### src/rtl/mreg_file.sv
// Parametrised DECODE-stage register file: NREAD combinational read ports, two
// write ports with write-to-read bypass, optional hardwired zero register, busy scoreboard.
module mreg_file #(
  parameter int WIDTH    = 32,
  parameter int DEPTH    = 32,
  parameter int NREAD    = 2,
  parameter int ZERO_REG = 1,
  localparam int AW      = $clog2(DEPTH)
) (
  input  logic                   clk,
  input  logic                   rst_n,
  input  logic                   regwrite,
  input  logic [AW-1:0]          rd,
  input  logic [WIDTH-1:0]       writedata,
  input  logic                   regwrite2,
  input  logic [AW-1:0]          rd2,
  input  logic [WIDTH-1:0]       writedata2,
  input  logic                   reserve,
  input  logic [AW-1:0]          reserve_addr,
  input  logic [NREAD*AW-1:0]    raddr,
  output logic [NREAD*WIDTH-1:0] rdata,
  output logic [NREAD-1:0]       rbusy
);

  localparam bit ZeroEn = (ZERO_REG != 0);

  logic [WIDTH-1:0] regs [DEPTH];
  logic [DEPTH-1:0] busy;
  logic [DEPTH-1:0] busy_next;
  logic             we0;
  logic             we1;
  logic             res;
  logic [AW-1:0]    a;

  // Writes and reserves aimed at a hardwired zero register are dropped here.
  assign we0 = regwrite  && !(ZeroEn && (rd == '0));
  assign we1 = regwrite2 && !(ZeroEn && (rd2 == '0));
  assign res = reserve   && !(ZeroEn && (reserve_addr == '0));

  // Port 1 is applied last so it wins a same-address collision.
  always_ff @(posedge clk or negedge rst_n) begin
    if (!rst_n) begin
      for (int i = 0; i < DEPTH; i++) regs[i] <= '0;
    end else begin
      if (we0) regs[rd]  <= writedata;
      if (we1) regs[rd2] <= writedata2;
    end
  end

  // A new producer reserving a register outranks a write completing to it.
  always_comb begin
    busy_next = busy;
    if (we0) busy_next[rd]           = 1'b0;
    if (we1) busy_next[rd2]          = 1'b0;
    if (res) busy_next[reserve_addr] = 1'b1;
  end

  always_ff @(posedge clk or negedge rst_n) begin
    if (!rst_n) busy <= '0;
    else        busy <= busy_next;
  end

  always_comb begin
    rdata = '0;
    rbusy = '0;
    a     = '0;
    for (int i = 0; i < NREAD; i++) begin
      a = raddr[i*AW +: AW];
      if (!rst_n) begin
        rdata[i*WIDTH +: WIDTH] = '0;
      end else if (ZeroEn && (a == '0)) begin
        rdata[i*WIDTH +: WIDTH] = '0;
      end else if (regwrite2 && (rd2 == a)) begin
        rdata[i*WIDTH +: WIDTH] = writedata2;
      end else if (regwrite && (rd == a)) begin
        rdata[i*WIDTH +: WIDTH] = writedata;
      end else begin
        rdata[i*WIDTH +: WIDTH] = regs[a];
        rbusy[i]                = busy[a];
      end
    end
  end

endmodule

### config.mk
export PLATFORM = ihp-sg13g2
export DESIGN_NAME = mreg_file
export DESIGN_NICKNAME = d
export VERILOG_FILES = /design/src/rtl/mreg_file.sv
export SDC_FILE = /design/constraint.sdc
export NUM_CORES = 2
export LEC_CHECK = 0
export ABC_AREA = 1
export BUFFER_PORTS_ARGS = -buffer_cell sg13g2_buf_2
export CELL_PAD_IN_SITES_DETAIL_PLACEMENT = 0
export CELL_PAD_IN_SITES_GLOBAL_PLACEMENT = 2
export CORE_ASPECT_RATIO = 1.25
export CORE_MARGIN = 30
export CORE_UTILIZATION = 44
export CTS_CLUSTER_SIZE = 5
export DETAILED_ROUTE_END_ITERATION = 12
export GPL_ROUTABILITY_DRIVEN = 0
export PLACE_DENSITY = 0.85
export RECOVER_POWER = 25
export SYNTH_ARGS = -nofsm -noshare
export SYNTH_HDL_FRONTEND = slang
export SYNTH_SLANG_ARGS = --single-unit
export TNS_END_PERCENT = 10
### constraint.sdc
create_clock -name clk -period 3.5 [get_ports clk]
set_input_delay 0.525 -clock clk [delete_from_list [all_inputs] [get_ports clk]]
set_output_delay 0.525 -clock clk [all_outputs]
set_load 0.01 [all_outputs]
### ihp-sg13g2_excerpts/config.mk
# Excerpt of ihp-sg13g2/config.mk
# A value set with ?= is a default, which the design's own settings replace.
export DONT_USE_CELLS += \
sg13g2_lgcp_1 \
sg13g2_sighold \
sg13g2_slgcp_1 \
sg13g2_dfrbp_2
export MIN_ROUTING_LAYER    ?= Metal2
export MAX_ROUTING_LAYER    ?= Metal5
### ihp-sg13g2_excerpts/tech.lef
# Excerpt of ihp-sg13g2/lef/sg13g2_tech.lef
LAYER Metal2
  TYPE ROUTING ;
  DIRECTION VERTICAL ;
  PITCH 0.48 ;
  WIDTH 0.20 ;
END Metal2
LAYER Metal3
  TYPE ROUTING ;
  DIRECTION HORIZONTAL ;
  PITCH 0.42 ;
  WIDTH 0.20 ;
END Metal3
LAYER Metal4
  TYPE ROUTING ;
  DIRECTION VERTICAL ;
  PITCH 0.48 ;
  WIDTH 0.20 ;
END Metal4
LAYER Metal5
  TYPE ROUTING ;
  DIRECTION HORIZONTAL ;
  PITCH 0.42 ;
  WIDTH 0.20 ;
END Metal5
# Excerpt of ihp-sg13g2/lef/sg13g2_stdcell.lef
SITE CoreSite
  CLASS CORE ;
  SIZE 0.48 BY 3.78 ;
END CoreSite
### ihp-sg13g2_excerpts/setRC.tcl
# Excerpt of ihp-sg13g2/setRC.tcl
# kohm/um and pF/um, for estimates until the routed wires are extracted.
set_layer_rc -layer Metal2 -resistance 2.53519E-03 -capacitance 1.69121E-04
set_layer_rc -layer Metal3 -resistance 1.54329E-03 -capacitance 1.82832E-04
set_layer_rc -layer Metal4 -resistance 6.31424E-04 -capacitance 1.66454E-04
set_layer_rc -layer Metal5 -resistance 6.84051E-04 -capacitance 8.57431E-05
set_wire_rc -signal -resistance 2.07259E-03 -capacitance 1.73072E-04
set_wire_rc -clock -resistance 2.48603E-03 -capacitance 1.44812E-04
### ihp-sg13g2_excerpts/cells.lib
/* Parts of the Liberty data used for synthesis and timing (excerpt, values as in the source).
   Cells: for some kinds of gate, the type with the most total area after synthesis. Some cells of
   the worst setup path after synthesis are included. Some of that path's arcs have their delay
   table, with only the index points near the path's slews and loads. Of an arc's conditions, only
   those that set its delay on the path are kept. Other cells, attributes and tables are omitted. */
/* ihp-sg13g2/lib/sg13g2_stdcell_typ_1p20V_25C.lib */
library (sg13g2_stdcell_typ_1p20V_25C) {
  delay_model : table_lookup;
  capacitive_load_unit (1,pf);
  leakage_power_unit : "1pW";
  time_unit : "1ns";
  voltage_unit : "1V";
  nom_temperature : 25;
  nom_voltage : 1.2;
  operating_conditions (sg13g2_stdcell_typ_1p20V_25C) {
    process : 1;
    temperature : 25;
    voltage : 1.2;
  }
  lu_table_template (TIMING_DELAY_7x7ds1) {
    variable_1 : input_net_transition;
    variable_2 : total_output_net_capacitance;
  }
  cell (sg13g2_a21o_1) {
    area : 12.7008;
    pin (X) {
      direction : "output";
      function : "((A1*A2)+B1)";
      max_capacitance : 0.3;
      timing () {
        related_pin : "A1";
        timing_sense : positive_unate;
        timing_type : combinational;
        when : "!B1";
        cell_fall (TIMING_DELAY_7x7ds1) {
          index_1 ("0.0186, 0.0966, 0.174");
          index_2 ("0.001, 0.0234");
          values ( \
            "0.0920313, 0.15567", \
            "0.121914, 0.18623", \
            "0.142003, 0.208081" \
          );
        }
      }
    }
    pin (A1) {
      direction : "input";
      capacitance : 0.00271758;
      rise_capacitance : 0.00270998;
      fall_capacitance : 0.00272519;
    }
    pin (A2) {
      direction : "input";
      capacitance : 0.00280734;
      rise_capacitance : 0.00285139;
      fall_capacitance : 0.00276328;
    }
    pin (B1) {
      direction : "input";
      capacitance : 0.00263163;
      rise_capacitance : 0.00269596;
      fall_capacitance : 0.00256731;
    }
  }
  cell (sg13g2_a21oi_1) {
    area : 9.072;
    cell_leakage_power : 114.477;
    pin (Y) {
      direction : "output";
      function : "!((A1*A2)+B1)";
      max_capacitance : 0.3;
      timing () {
        related_pin : "A1";
        timing_sense : negative_unate;
        timing_type : combinational;
        cell_rise (TIMING_DELAY_7x7ds1) {
          index_1 ("0.0186, 0.0966");
          index_2 ("0.001, 0.0234, 0.039");
          values ( \
            "0.0469102, 0.178703, 0.268736", \
            "0.0726478, 0.211162, 0.301619" \
          );
        }
      }
    }
    pin (A1) {
      direction : "input";
      capacitance : 0.00301392;
      rise_capacitance : 0.00298592;
      fall_capacitance : 0.00304192;
    }
    pin (A2) {
      direction : "input";
      capacitance : 0.00304949;
      rise_capacitance : 0.00309582;
      fall_capacitance : 0.00300316;
    }
    pin (B1) {
      direction : "input";
      capacitance : 0.00287829;
      rise_capacitance : 0.0029488;
      fall_capacitance : 0.00280779;
    }
  }
  cell (sg13g2_a22oi_1) {
    area : 10.8486;
    pin (Y) {
      direction : "output";
      function : "!((A1*A2)+(B1*B2))";
      max_capacitance : 0.3;
      timing () {
        related_pin : "A1";
        timing_sense : negative_unate;
        timing_type : combinational;
        when : "(A2 * B1)";
        cell_fall (TIMING_DELAY_7x7ds1) {
          index_1 ("0.0186, 0.0966");
          index_2 ("0.001, 0.0234");
          values ( \
            "0.0444888, 0.13967", \
            "0.0760862, 0.181709" \
          );
        }
      }
    }
    pin (A1) {
      direction : "input";
      capacitance : 0.00310361;
      rise_capacitance : 0.00308057;
      fall_capacitance : 0.00312665;
    }
    pin (A2) {
      direction : "input";
      capacitance : 0.00309569;
      rise_capacitance : 0.00314706;
      fall_capacitance : 0.00304433;
    }
    pin (B1) {
      direction : "input";
      capacitance : 0.00303787;
      rise_capacitance : 0.00317505;
      fall_capacitance : 0.0029007;
    }
    pin (B2) {
      direction : "input";
      capacitance : 0.00301539;
      rise_capacitance : 0.00307879;
      fall_capacitance : 0.002952;
    }
  }
  cell (sg13g2_buf_4) {
    area : 14.5152;
    pin (X) {
      direction : "output";
      function : "A";
      max_capacitance : 1.2;
      timing () {
        related_pin : "A";
        timing_sense : positive_unate;
        timing_type : combinational;
        cell_rise (TIMING_DELAY_7x7ds1) {
          index_1 ("0.0186, 0.0966");
          index_2 ("0.001, 0.0936");
          values ( \
            "0.0708627, 0.146472", \
            "0.112562, 0.189354" \
          );
        }
      }
    }
    pin (A) {
      direction : "input";
      capacitance : 0.00370215;
      rise_capacitance : 0.0038592;
      fall_capacitance : 0.00354511;
    }
  }
  cell (sg13g2_dfrbpq_1) {
    area : 48.9888;
    cell_leakage_power : 510.516;
    pin (Q) {
      direction : "output";
      function : "IQ";
      max_capacitance : 0.3;
    }
    pin (CLK) {
      direction : "input";
      capacitance : 0.00276968;
      rise_capacitance : 0.00296935;
      fall_capacitance : 0.00253673;
    }
    pin (D) {
      direction : "input";
      capacitance : 0.00141962;
      rise_capacitance : 0.00140953;
      fall_capacitance : 0.00142972;
    }
    pin (RESET_B) {
      direction : "input";
      capacitance : 0.00508666;
      rise_capacitance : 0.00509659;
      fall_capacitance : 0.00507838;
    }
    ff (IQ,IQN) {
      clear : "RESET_B'";
      clocked_on : "CLK";
      next_state : "D";
    }
  }
  cell (sg13g2_nand2_1) {
    area : 7.2576;
    cell_leakage_power : 81.2456;
    pin (Y) {
      direction : "output";
      function : "!(A*B)";
      max_capacitance : 0.3;
    }
    pin (A) {
      direction : "input";
      capacitance : 0.00288593;
      rise_capacitance : 0.00292764;
      fall_capacitance : 0.00284422;
    }
    pin (B) {
      direction : "input";
      capacitance : 0.00297812;
      rise_capacitance : 0.00309603;
      fall_capacitance : 0.0028602;
    }
  }
  cell (sg13g2_nand3_1) {
    area : 9.072;
    pin (Y) {
      direction : "output";
      function : "!(A*B*C)";
      max_capacitance : 0.3;
      timing () {
        related_pin : "B";
        timing_sense : negative_unate;
        timing_type : combinational;
        cell_rise (TIMING_DELAY_7x7ds1) {
          index_1 ("0.0186, 0.0966");
          index_2 ("0.001, 0.0234");
          values ( \
            "0.0295372, 0.0930953", \
            "0.057047, 0.136423" \
          );
        }
        cell_fall (TIMING_DELAY_7x7ds1) {
          index_1 ("0.0186, 0.0966");
          index_2 ("0.001, 0.0234");
          values ( \
            "0.0533148, 0.188643", \
            "0.0793009, 0.223065" \
          );
        }
      }
    }
    pin (A) {
      direction : "input";
      capacitance : 0.00287977;
      rise_capacitance : 0.00291574;
      fall_capacitance : 0.0028438;
    }
    pin (B) {
      direction : "input";
      capacitance : 0.00300949;
      rise_capacitance : 0.00311491;
      fall_capacitance : 0.00290407;
    }
    pin (C) {
      direction : "input";
      capacitance : 0.00297917;
      rise_capacitance : 0.00310025;
      fall_capacitance : 0.00285809;
    }
  }
  cell (sg13g2_nor2_1) {
    area : 7.2576;
    pin (Y) {
      direction : "output";
      function : "!(A+B)";
      max_capacitance : 0.3;
      timing () {
        related_pin : "B";
        timing_sense : negative_unate;
        timing_type : combinational;
        cell_rise (TIMING_DELAY_7x7ds1) {
          index_1 ("0.0186, 0.0966, 0.174");
          index_2 ("0.001, 0.0234, 0.039");
          values ( \
            "0.0354437, 0.167884, 0.257977", \
            "0.0583183, 0.203188, 0.293381", \
            "0.0706742, 0.236449, 0.327929" \
          );
        }
      }
    }
    pin (A) {
      direction : "input";
      capacitance : 0.00304068;
      rise_capacitance : 0.00301218;
      fall_capacitance : 0.00306918;
    }
    pin (B) {
      direction : "input";
      capacitance : 0.00291906;
      rise_capacitance : 0.00299277;
      fall_capacitance : 0.00284534;
    }
  }
  cell (sg13g2_o21ai_1) {
    area : 9.072;
    cell_leakage_power : 126.64;
    pin (Y) {
      direction : "output";
      function : "!((A1+A2)*B1)";
      max_capacitance : 0.3;
    }
    pin (A1) {
      direction : "input";
      capacitance : 0.00337155;
      rise_capacitance : 0.00346418;
      fall_capacitance : 0.00327892;
    }
    pin (A2) {
      direction : "input";
      capacitance : 0.0033406;
      rise_capacitance : 0.00352754;
      fall_capacitance : 0.00315366;
    }
    pin (B1) {
      direction : "input";
      capacitance : 0.00320963;
      rise_capacitance : 0.00329962;
      fall_capacitance : 0.00311964;
    }
  }
}
[After elaboration in Yosys (flattened, before gate mapping)]
Cells that the tools add are included.
Widths: inputs -> output; s select.
Word-level totals
  register bits: 1056
  logic and storage cells: 123
  output and inout port bits: 66
  input bits: 94
Operators by class
  reductions and logical operators: 20
  bitwise gates (word level): 9
  equality and inequality tests: 4
  magnitude comparators: 14
  mux-type cells: 43
Operators with widths (number)
  $bwmux 1024: 2
  $mux 1024: 2
  $mux 32: 17
  $bmux 32 s5: 2
  $demux 32 s5: 2
  $and 32x32->32: 2
  $not 32->32: 2
  $or 32x32->32: 1
  $lt 5x6->1 const B: 5
  $logic_not 5->1: 5
  $ge 6x6->1 const B: 4
  $not 5->6: 4
  $eq 5x5->1: 4
  $demux 1 s5: 3
  $ge 5x1->1 const B: 3
  $mux 1: 13
  $logic_and 1x1->1: 12
  $lt 6x1->1 const B: 2
  $bmux 1 s5: 2
  $logic_not 1->1: 3

[Depth between registers and ports, before layout]
  depth in word-level cells: 11
  mapped depth: 14
  mapped depth without buffers: 11

[Worst setup path before layout]
OpenSTA, ideal clock, no wires.
  path kind: input -> output
  start: input raddr[7]
  end: output rdata[62]
  data required time: 2975 ps
  path buffers: 5
  setup slack: 1527 ps
  arrival time: 1448 ps
  stages: 11
  path through: buf_2 > nor2_1 > buf_4 > buf_8 > buf_8 > buf_4 > a22oi_1 > a21o_1 > nand3_1 > nand3_1 > a21oi_1
On the way
  longest elaborated chain between the ends: 8
  elaborated cells on any way between the ends: 13
Ends and longest elaborated chain
  start, declared: RTL line 20  | input logic [NREAD*AW-1:0] raddr,
  $not 5->6 (not written as such): RTL line 78  | rdata[i*WIDTH +: WIDTH] = regs[a];
  $bmux 32 s5: RTL line 78
  $mux 32 (not written as such) (2 in a row): RTL line 78
  $mux 32: RTL line 75  | end else if (regwrite && (rd == a)) begin
  $mux 32: RTL line 73  | end else if (regwrite2 && (rd2 == a)) begin
  $mux 32 *: RTL line 71  | end else if (ZeroEn && (a == '0)) begin
  $mux 32 *: RTL line 69  | if (!rst_n) begin
  end, declared: RTL line 21  | output logic [NREAD*WIDTH-1:0] rdata,
Mark *: on every way between the ends. The rest lies on a longest branch, timed or not. The select of a mux whose other input is x is not followed.

[Worst setup path after layout]
  start: input raddr[0]
  end: output rdata[13]
The elaborated chain is that of the path after synthesis.

[The excerpt's cells in the synthesized netlist]
Cells by type
  dfrbpq_1: number 1023, area of all instances 50115.5 sq um
  o21ai_1: number 1604, area of all instances 14551.5 sq um
  nand2_1: number 1370, area of all instances 9942.9 sq um
  a21oi_1: number 1055, area of all instances 9571.0 sq um
  a22oi_1: number 834, area of all instances 9047.7 sq um
  nand3_1: number 818, area of all instances 7420.9 sq um
  buf_4: number 228, area of all instances 3309.5 sq um
  nor2_1: number 236, area of all instances 1712.8 sq um
  a21o_1: number 7, area of all instances 88.9 sq um
  other types (23): number 1961, area of all instances 16643.5 sq um
  all cells: number 9136, area of all instances 122404.2 sq um

[Cell delays on the worst setup path before layout]
OpenSTA, ideal clock, no wires.
Start of the path
  path kind: input -> output
  input arrival: 0.5250 ns
Arc by arc
  buf_2: arc A to X, edges fall to fall, slew at the input 0.0000 ns, output load 0.0223 pF, cell delay 0.0808 ns, output arrival 0.6058 ns
  nor2_1: arc B to Y, edges fall to rise, slew at the input 0.0461 ns, output load 0.0039 pF, cell delay 0.0610 ns, output arrival 0.6668 ns
  buf_4: arc A to X, edges rise to rise, slew at the input 0.0556 ns, output load 0.0387 pF, cell delay 0.1216 ns, output arrival 0.7884 ns
  buf_8: arc A to X, edges rise to rise, slew at the input 0.0560 ns, output load 0.0385 pF, cell delay 0.0888 ns, output arrival 0.8772 ns
  buf_8: arc A to X, edges rise to rise, slew at the input 0.0340 ns, output load 0.0310 pF, cell delay 0.0751 ns, output arrival 0.9523 ns
  buf_4: arc A to X, edges rise to rise, slew at the input 0.0295 ns, output load 0.0297 pF, cell delay 0.1002 ns, output arrival 1.0525 ns
  a22oi_1: arc A1 to Y, edges rise to fall, slew at the input 0.0468 ns, output load 0.0027 pF, cell delay 0.0635 ns, output arrival 1.1160 ns
  a21o_1: arc A1 to X, edges fall to fall, slew at the input 0.0474 ns, output load 0.0029 pF, cell delay 0.1085 ns, output arrival 1.2245 ns
  nand3_1: arc B to Y, edges fall to rise, slew at the input 0.0278 ns, output load 0.0031 pF, cell delay 0.0390 ns, output arrival 1.2635 ns
  nand3_1: arc B to Y, edges rise to fall, slew at the input 0.0378 ns, output load 0.0030 pF, cell delay 0.0722 ns, output arrival 1.3358 ns
  a21oi_1: arc A1 to Y, edges fall to rise, slew at the input 0.0521 ns, output load 0.0100 pF, cell delay 0.1121 ns, output arrival 1.4478 ns
At the end point
  arrival time: 1.4478 ns
  data required time: 2.9750 ns
  setup slack: 1.5272 ns

==> flow_summary.yaml <==
sta:
  setup_tns_ps: 0
  drv_fanout: 2
  rsz0062_at_grt: "no"
  finalWorstSetupSlack_ps: 94.44
  fin_crit_ps: 3406
  skew_ps: 0
  final_max_slew_viol_count: 0
  slew_headroom: 0.4373
  hold_viol: 0
  tightest_slew_ps: 1411
  setup_violations: 0
  max_freq_mhz: 293.6
  period_share: 0.9730
placement:
  dp_cells: 9875
  hpwl_um: 434700
  io_buffers: 159
  pre_cts_slack_ps: 168.6
global_routing:
  grt_max_degree: 17
  grt_pass1_vias: 73397
  grt_remaining_overflow: 0
  grt_use_total: 0.2025
  grt_pass1_wl_um: 740900
  grt_antenna_before_repair: 12
worst_setup_path:
  arrival_ps: 2880
  path_delay_family: "buffers and inverters"
  crit_chain: "buf_2, inv_1, buf_2, buf_1, buf_2, buf_1, a21oi_1, o21ai_1, a21oi_1, nor2_1, nand2_1, nand3_1, a21oi_1, buf_2"
  crit_buf_inv: 7
  r2r_slack_ps: 2850
  worst_setup_path_end_kind: "primary output"
  path_class: "primary input to primary output"
  setup.worst_path.start_class: "primary input"
  crit_top_cell: "buf_2"
  max_stage_delay_ps: 270
  r2r_end: "busy[19]$_DFF_PN0_"
  reg2reg_depth: 2
  r2r_start: "busy[19]$_DFF_PN0_"
  crit_path_start: "raddr[0]"
  critPathMaxFanout: 8
  cpMaxStageDelayCell: "a21oi_1"
  crit_required_ps: 2970
finish:
  area_delta_synth_final_pct: 11.38
  fin_util: 0.4938
  final_common_cell: "o21ai_1"
  layout_common_cells: "o21ai_1, buf_1, nand2_1, a21oi_1, dfrbpq_1"
  fin_cells: 10152
  layout-drive-gt1-share: 0.07611
  nNetsFinal: 10225
run_status:
  outcome: "finished, violations left"
  violations: "fanout limit"
detailed_routing:
  antenna_left: 0
  wl_per_cell_um: 55.44
  routed_wl_um: 562900
  wl_metal4_um: 97400
  drtIter0Drc: 12242
  drt_pass1_iterations: 6
  wl_metal2_um: 211600
  dr_wl_metal3_um: 241500
  vias_per_cell: 8.207
  vias: 83321
  drc: 0
yosys:
  seq_area_frac_synth: 0.4094
  synth_xor_area_frac: 0.0009487
  synth_simple_gate_area_frac: 0.1691
  ys_types: 32
  synth_compound_area_frac: 0.2750
  syn_nets: 9230
  syn_area_sq_um: 122400
  synthMuxAreaShare: 0
  ys_warn_count: 1
  synth_comb_area_leader: "compound AO/OA/AOI/OAI gates"
  syn_area_per_cell_sq_um: 13.40
  netlist_instances: 9136
  ys_ff_latch: 1023
floorplanning:
  die_w_um: 531.8
  dieArea_sq_um: 345600
  ioPinCount: 160
  start_util: 0.4433
  die_h_um: 649.8
  coreArea_sq_um: 276200
  rows: 155
  taps: 0
hold_path:
  whs_path_depth: 2
  hp-class: "flip-flop to flip-flop"
  worstHoldEndpoint: "busy[11]$_DFF_PN0_"
  holdCritStartpoint: "busy[11]$_DFF_PN0_"
clocking:
  cts_setup_buffers: 0
  clockBufferDepth: 4
  clk_pin_slew_ps: 20
  hold_buffers: 0
  clock_latency_ps: 450
  clock_sinks: 1023
  cts_made_buffers: 254
  root_buffer: "buf_16"
  h-tree-depth: 5
  cts_tree: "done"
job:
  drv_cap: 0
power_and_ir_drop:
  ir_drop_v: 0.01708
  power_density_nw_per_um2: 317.2
  p_total_mw: 43.26
  power_leakage_nw: 9455
[per-layer routing]
metal   part of all wire  track usage  vias to the layer above
Metal5             0.022      0.01143                        -
Metal2              0.38       0.4392                    39845
Metal1                 -            -                    34145
Metal4              0.17      0.05673                      736
Metal3              0.43       0.3169                     8595
[cells in the mapped netlist]
| master | number | area [sq um] |
|---|---|---|
| nand2_2 | 14 | 152.4 |
| inv_1 | 893 | 4861 |
| and3_1 | 2 | 25.40 |
| nand2_1 | 1370 | 9943 |
| buf_8 | 151 | 3562 |
| buf_2 | 365 | 3311 |
| xor2_1 | 4 | 58.06 |
| nor2_1 | 236 | 1713 |
| xnor2_1 | 4 | 58.06 |
| buf_1 | 288 | 2090 |
| nor2b_1 | 16 | 145.2 |
| nand3_1 | 818 | 7421 |
| nand2b_2 | 1 | 14.52 |
| inv_2 | 55 | 399.2 |
| nor4_1 | 3 | 32.66 |
| nand3b_1 | 3 | 38.10 |
| nand2b_1 | 22 | 199.6 |
| nor3_2 | 11 | 179.6 |
| buf_4 | 228 | 3309 |
| buf_16 | 2 | 90.72 |
| a221oi_1 | 28 | 406.4 |
| nor3_1 | 49 | 444.5 |
| nor4_2 | 3 | 65.32 |
| a22oi_1 | 834 | 9048 |
| o21ai_1 | 1604 | 14550 |
| nor2_2 | 14 | 152.4 |
| inv_4 | 17 | 185.1 |
| nand4_1 | 15 | 163.3 |
| and2_1 | 1 | 9.072 |
| dfrbpq_1 | 1023 | 50120 |
| a21oi_1 | 1055 | 9571 |
| a21o_1 | 7 | 88.91 |
[power by group]
part           total [mW]  internal [mW]  switching, mW
Combinational        6.19           2.03           4.16
Sequential           21.1           19.8           1.35
Clock                15.9           11.1           4.86
[cell type report]
type / instances / area [sq um]
flip-flops and latches: 1023 / 50120
repair buffers: 1773 / 14130
fillers: 16680 / 139800
diodes: 9 / 48.99
inverters: 965 / 5443
clock inverters: 1 / 7.258
multi-input cells: 6114 / 54510
clock buffers: 267 / 12110
[state kept, by name, indices dropped and copies added, names as in the netlist]
register	cells
regs	992
busy	31
[kinds of logic (layout without fill, tap and decap cells)]
family,after synthesis,after routing
AOI/OAI and AO/OA,3528,3528
xor gates and xnor gates,8,8
buffers and inverters,1999,3006
DFF,1023,1023
other,0,9
and+or+nand+nor,2578,2578
[worst register-to-register path, delay by kind of cell, from the launching register on]
family | cells | stage delay [ps]
AO/OA/AOI/OAI | 1 | 70
flip-flops | 1 | 250
AND/OR/NAND/NOR | 1 | 200
[through the flow]
step                      area (sq um)  hold WS, ps
after floorplan                 122400        267.8
after global placement          124200        286.3
after detailed placement        124200        299.1
after CTS                       136300        155.4
after global routing            136400        142.2
final                           136400        304.4
[timing repair]
action                                  CTS  global route
resized for setup                         0             1
hold endpoints to repair                  0             0
endpoints found under the setup margin    0             1
[worst max-delay path by stage]
stage                endpoint  slack, ps  cells after the start
global placement    rdata[13]        140                     14
CTS                 rdata[13]        160                     14
floorplan           rdata[62]       1530                     11
detailed placement  rdata[13]        170                     14
finish              rdata[13]         90                     14
global route        rdata[13]         90                     14
No activity file was read; power rests on OpenSTA's default activity.
